===== src/rtl/riscv_mem_pkg.sv =====
// Shared types for the instruction-fetch / memory-access arbiter:
// the FSM state enum and the owner enum.
package riscv_mem_pkg;

    typedef enum logic [1:0] {
        IDLE = 2'd0,
        REQ  = 2'd1,
        WAIT = 2'd2
    } arb_state_t;

    typedef enum logic {
        IF = 1'b0,
        MA = 1'b1
    } arb_owner_t;

endpackage


===== src/rtl/riscv_arb_starve.sv =====
// Saturating count of consecutive IF arbitration losses; at_max tells the
// arbiter that IF must win the next contested arbitration.
module riscv_arb_starve #(
    parameter int MAX = 4
) (
    input  logic clk,
    input  logic rst,
    input  logic inc,
    input  logic clr,
    output logic at_max
);
    localparam int CW = $clog2(MAX + 1);

    logic [CW-1:0] count;

    always_ff @(posedge clk) begin
        if (!rst) begin
            count <= '0;
        end else if (clr) begin
            count <= '0;
        end else if (inc && (count != CW'(MAX))) begin
            count <= count + CW'(1);
        end
    end

    assign at_max = (count == CW'(MAX));

endmodule


===== src/rtl/riscv_mem_arbiter.sv =====
// Shares one memory port between instruction fetch (IF) and memory access (MA),
// one transaction at a time. Define RISCV_ARB_FAIR_EN for starvation-limited priority.
module riscv_mem_arbiter
    import riscv_mem_pkg::*;
#(
    parameter int XLEN       = 32,
    parameter int STARVE_MAX = 4
) (
    input  logic            clk,
    input  logic            rst,
    input  logic            if_req,
    input  logic [XLEN-1:0] if_addr,
    output logic            if_gnt,
    output logic            if_rvalid,
    output logic [XLEN-1:0] if_rdata,
    input  logic            ma_req,
    input  logic            ma_we,
    input  logic [XLEN-1:0] ma_addr,
    input  logic [XLEN-1:0] ma_wdata,
    output logic            ma_gnt,
    output logic            ma_rvalid,
    output logic [XLEN-1:0] ma_rdata,
    output logic            mem_req,
    output logic            mem_we,
    output logic [XLEN-1:0] mem_addr,
    output logic [XLEN-1:0] mem_wdata,
    input  logic            mem_ready,
    input  logic            mem_rvalid,
    input  logic [XLEN-1:0] mem_rdata
);
    arb_state_t      state, state_next;
    arb_owner_t      owner, owner_next;
    logic [XLEN-1:0] addr_q, wdata_q;
    logic            we_q;
    logic            starve_at_max, ma_wins, if_wins, capture;

`ifdef RISCV_ARB_FAIR_EN
    logic starve_inc, starve_clr;

    assign starve_inc = capture && ma_wins && if_req;
    assign starve_clr = capture && if_wins;

    riscv_arb_starve #(.MAX(STARVE_MAX)) u_starve (
        .clk    (clk),
        .rst    (rst),
        .inc    (starve_inc),
        .clr    (starve_clr),
        .at_max (starve_at_max)
    );
`else
    localparam int unused_starve_max = STARVE_MAX;
    assign starve_at_max = 1'b0;
`endif

    // MA has priority unless IF has already lost STARVE_MAX contested rounds.
    assign ma_wins = ma_req && !(if_req && starve_at_max);
    assign if_wins = if_req && !ma_wins;
    assign capture = (state == IDLE) && (ma_wins || if_wins);

    always_ff @(posedge clk) begin
        if (!rst) begin
            state   <= IDLE;
            owner   <= IF;
            addr_q  <= '0;
            wdata_q <= '0;
            we_q    <= 1'b0;
        end else begin
            state <= state_next;
            owner <= owner_next;
            if (capture) begin
                addr_q  <= ma_wins ? ma_addr : if_addr;
                wdata_q <= ma_wins ? ma_wdata : '0;
                we_q    <= ma_wins && ma_we;
            end
        end
    end

    always_comb begin
        state_next = state;
        owner_next = owner;
        if_gnt     = 1'b0;
        ma_gnt     = 1'b0;
        if_rvalid  = 1'b0;
        ma_rvalid  = 1'b0;
        if_rdata   = '0;
        ma_rdata   = '0;
        mem_req    = 1'b0;
        mem_we     = 1'b0;
        mem_addr   = '0;
        mem_wdata  = '0;
        case (state)
            IDLE: begin
                if (capture) begin
                    state_next = REQ;
                    owner_next = ma_wins ? MA : IF;
                    if_gnt     = if_wins;
                    ma_gnt     = ma_wins;
                end
            end
            REQ: begin
                mem_req   = 1'b1;
                mem_we    = we_q;
                mem_addr  = addr_q;
                mem_wdata = wdata_q;
                if (mem_ready) begin
                    state_next = we_q ? IDLE : WAIT;
                end
            end
            WAIT: begin
                if (mem_rvalid) begin
                    state_next = IDLE;
                    if (owner == MA) begin
                        ma_rvalid = 1'b1;
                        ma_rdata  = mem_rdata;
                    end else begin
                        if_rvalid = 1'b1;
                        if_rdata  = mem_rdata;
                    end
                end
            end
            default: state_next = IDLE;
        endcase
        // Outputs stay quiet for the whole reset cycle, not just after the edge.
        if (!rst) begin
            if_gnt    = 1'b0;
            ma_gnt    = 1'b0;
            if_rvalid = 1'b0;
            ma_rvalid = 1'b0;
            if_rdata  = '0;
            ma_rdata  = '0;
            mem_req   = 1'b0;
            mem_we    = 1'b0;
            mem_addr  = '0;
            mem_wdata = '0;
        end
    end

endmodule


===== config.mk =====
export PLATFORM = ihp-sg13g2
export DESIGN_NAME = riscv_mem_arbiter
export DESIGN_NICKNAME = d
export VERILOG_FILES = /design/src/rtl/riscv_mem_pkg.sv /design/src/rtl/riscv_arb_starve.sv /design/src/rtl/riscv_mem_arbiter.sv
export SDC_FILE = /design/constraint.sdc
export NUM_CORES = 1
export LEC_CHECK = 0
export BUFFER_PORTS_ARGS = -buffer_cell sg13g2_buf_2
export CORE_MARGIN = 17
export CORE_UTILIZATION = 51
export DETAILED_ROUTE_END_ITERATION = 10
export HOLD_SLACK_MARGIN = 0.08
export PLACE_DENSITY = 0.94
export SKIP_LAST_GASP = 1
export SLEW_MARGIN = 20
export SYNTH_ARGS = -nofsm -noshare
export SYNTH_HDL_FRONTEND = slang
export SYNTH_SLANG_ARGS = --single-unit

===== constraint.sdc =====
create_clock -name clk -period 2.37 [get_ports clk]
set_clock_uncertainty 0.05 [all_clocks]
set_input_delay 0.3555 -clock clk [delete_from_list [all_inputs] [get_ports clk]]
set_output_delay 0.3555 -clock clk [all_outputs]
set_load 0.05 [all_outputs]

==> impl_metrics.ini <==
[pwr]
cellPowerDensity_nw_per_um2 = 274.3
leakage_nw = 311.5
power.ir.vdd_worst_uv = 3580
fin_total_pwr_w = 0.003012

[critical_path]
worst-path-max-fanout = 8
cp_slowest_stage_delay_ns = 0.20
crit_type = register to output pin
cp_cell_sequence = buf_1, nand2_2, nor3_2, buf_1, buf_1, and2_1, buf_2
cp_common_cell = buf_1
end_kind = output pin
worst_path_dominant_cell_family = buffers and inverters
required_ns = 1.96
cp-start-kind = register
cpMaxStageDelayCell = nor3_2
path_buf_inv = 4
critical_path_arrival_ns = 1.59

[grt]
grt_usage_pct = 11.57
grt_pass1_vias = 4812
antenna_found_initial = 0
gr-total-overflow = 0
grt_pass1_wl_um = 32620
pin_count_of_the_biggest_net_entering_global_routing = 17

[cells_and_area]
final_net_count = 1008
syn2layout_area_growth_pct = 41.25
diodes = 0
drive_above_1_share_pct = 33.52
postLayoutCellArea_um2 = 10980
final-instance-count-excl-fill = 883

[job]
max-cap-violations = 0

[floorplan]
core_um2 = 14860
io_pins = 269
chipHeight_um = 157.5
row_count = 32
initial_utilization_pct = 52.29
tap-cell-count = 0
die_w_um = 157.5
die_area_um2 = 24790

[clock_network]
clock-sinks = 68
clock-root-buffer = buf_4
maximum_clock_path_buffer_count = 2
clkSlewWorstSetupHoldPaths_ns = 0.03
tritoncts_clock_tree = done
tritoncts.num_buffers = 17
htreeDepth = 4
post_cts.repair.setup_buffers = 0
hold_buffers = 0
clock_latency_ns = 0.32
ctsResizeCount = 0

[timing]
pins_over_their_fanout_limit = 1
setup-violations-final = 0
tns_ns = 0
drv_slew = 0
slew_headroom_pct = 89.95
timing_hold_violations_final = 0
fin_crit_ns = 2.000
worst_slew_pin_slew_ns = 0.2520
max_freq_mhz = 500.1
post-route-period-util_pct = 84.37
unrepaired_setup_endpoints_after_global_routing = no

[outcome]
status = complete, but fails checks
violations_in_the_final_reports = fanout limit

[routing]
detailedRoute.firstIterationViolations = 249
drt-pass1-iter-count = 5
vias = 4599
wl_um = 21810
routed_wire_length_per_instance_um = 24.70
post-route-drc-count = 0
ant_nets = 0
via_per_inst = 5.208

[synth]
syn-cell-area_um2 = 7773
yosys_top_cell_by_area = dfrbpq_1
synth_commonest_cells = and2_1, dfrbpq_1, a21oi_1, nor3_1, nor2_1
synth_largest_type_area_fraction_pct = 42.86
synth.distinct_cells = 26
ys_top_cells_by_area = dfrbpq_1, and2_1, a21oi_1
ys.warnings.count = 1
syn_avg_cell_area_um2 = 15.42
synth_ff_type = dfrbpq_1
yosys_register_bits = 68
synthCells = 504
count_leader_synth = and2_1
synth_seq_area_share_pct = 42.86

[place]
placement.cell_area_um2 = 10520
number_of_input_and_output_port_buffers_inserted = 268
detailedPlacementHpwl_um = 18430
gpl.final_weighted_congestion = 0.5910
post-place-cells = 854

[hold_path]
min-delay-path-class = input pin to register
==> path summary, 6_finish.rpt <==
kind,from,end,slack [ns],cells past startpoint
worst max-delay path,state[1],ma_rdata[1],0.37,7
worst min register to register,addr_q[12],addr_q[12],0.24,2
worst min-delay path,ma_wdata[20],wdata_q[20],0.16,2
worst max register to register,state[1],addr_q[11],0.95,7
==> metal layers <==
layer | part of all wire [%] | up-vias | wire length [um] | GRT usage (%)
Metal3 | 43 | 102 | 9435 | 17.23
Metal4 | 2.6 | 2 | 576 | 0
Metal2 | 54 | 2080 | 11790 | 30.55
Metal5 | 0.041 | - | 9 | 0
Metal1 | - | 2415 | - | -
==> state kept, by name (all words and copies together), names as in the netlist <==
register / flops
wdata_q: 32
addr_q: 32
we_q: 1
state: 2
owner: 1
==> through the flow <==
stage | util, % | hold WS, ns | setup WS [ns]
3_3_place_gp | 70.79 | 0.2306 | 0.6396
4_1_cts | 73.86 | 0.1519 | 0.3573
2_1_floorplan | - | 0.2191 | 0.6420
3_5_place_dp | 70.79 | 0.2345 | 0.5567
5_1_grt | 73.86 | 0.1341 | 0.2265
6_report | 73.86 | 0.1634 | 0.3704
==> cells in the final DEF, fill, tap and decap left out <==
cell type and instances:
buf_4 1, buf_8 16, nor3_1 66, a22oi_1 1
buf_2 272, nand2b_1 1, nand2_1 35, dfrbpq_1 68
nand2b_2 1, and2_1 96, nand2_2 1, nor3_2 2
nor2_1 36, o21ai_1 1, buf_1 63, nor2_2 2
tiehi 68, mux2_1 32, nor2b_1 2, a21o_1 33
a21oi_1 66, inv_1 16, or2_2 1, nor4_1 1
or2_1 2
==> power by group <==
part	switching, W	total [W]	internal (W)
clock network	0.000335	0.000858	0.000523
registers	0.0000289	0.00170	0.00168
logic	0.000263	0.000449	0.000186
total	0.000627	0.00301	0.00238
==> worst register-to-register path: stages, from the launching register on <==
cell      delay [ns]
dfrbpq_1        0.17
buf_1           0.14
nor2_2          0.17
buf_2           0.18
buf_2           0.14
buf_1           0.18
a21oi_1         0.11
nor3_1          0.13
==> cell families (layout without fill, tap and decap cells) <==
family | count (synthesis) | count (layout) | synth area share, %
other | 1 | 68 | 0.09337
multiplexers | 32 | 32 | 7.470
flip-flops | 68 | 68 | 42.86
AO/OA/AOI/OAI | 101 | 101 | 13.35
AND/OR/NAND/NOR | 246 | 246 | 27.43
buffers and inverters | 56 | 368 | 8.800
==> final cells by class <==
cell class                      instances  area [um2]
Fill cell                             737        3885
Multi-Input combinational cell        379        3750
Sequential cell                        68        3331
Timing Repair Buffer                  335        2925
Tie cell                               68       493.5
Clock buffer                           17       391.9
Clock inverter                         12       65.32
Inverter                                4       21.77
Note: power is estimated with default switching activity, not from simulation.
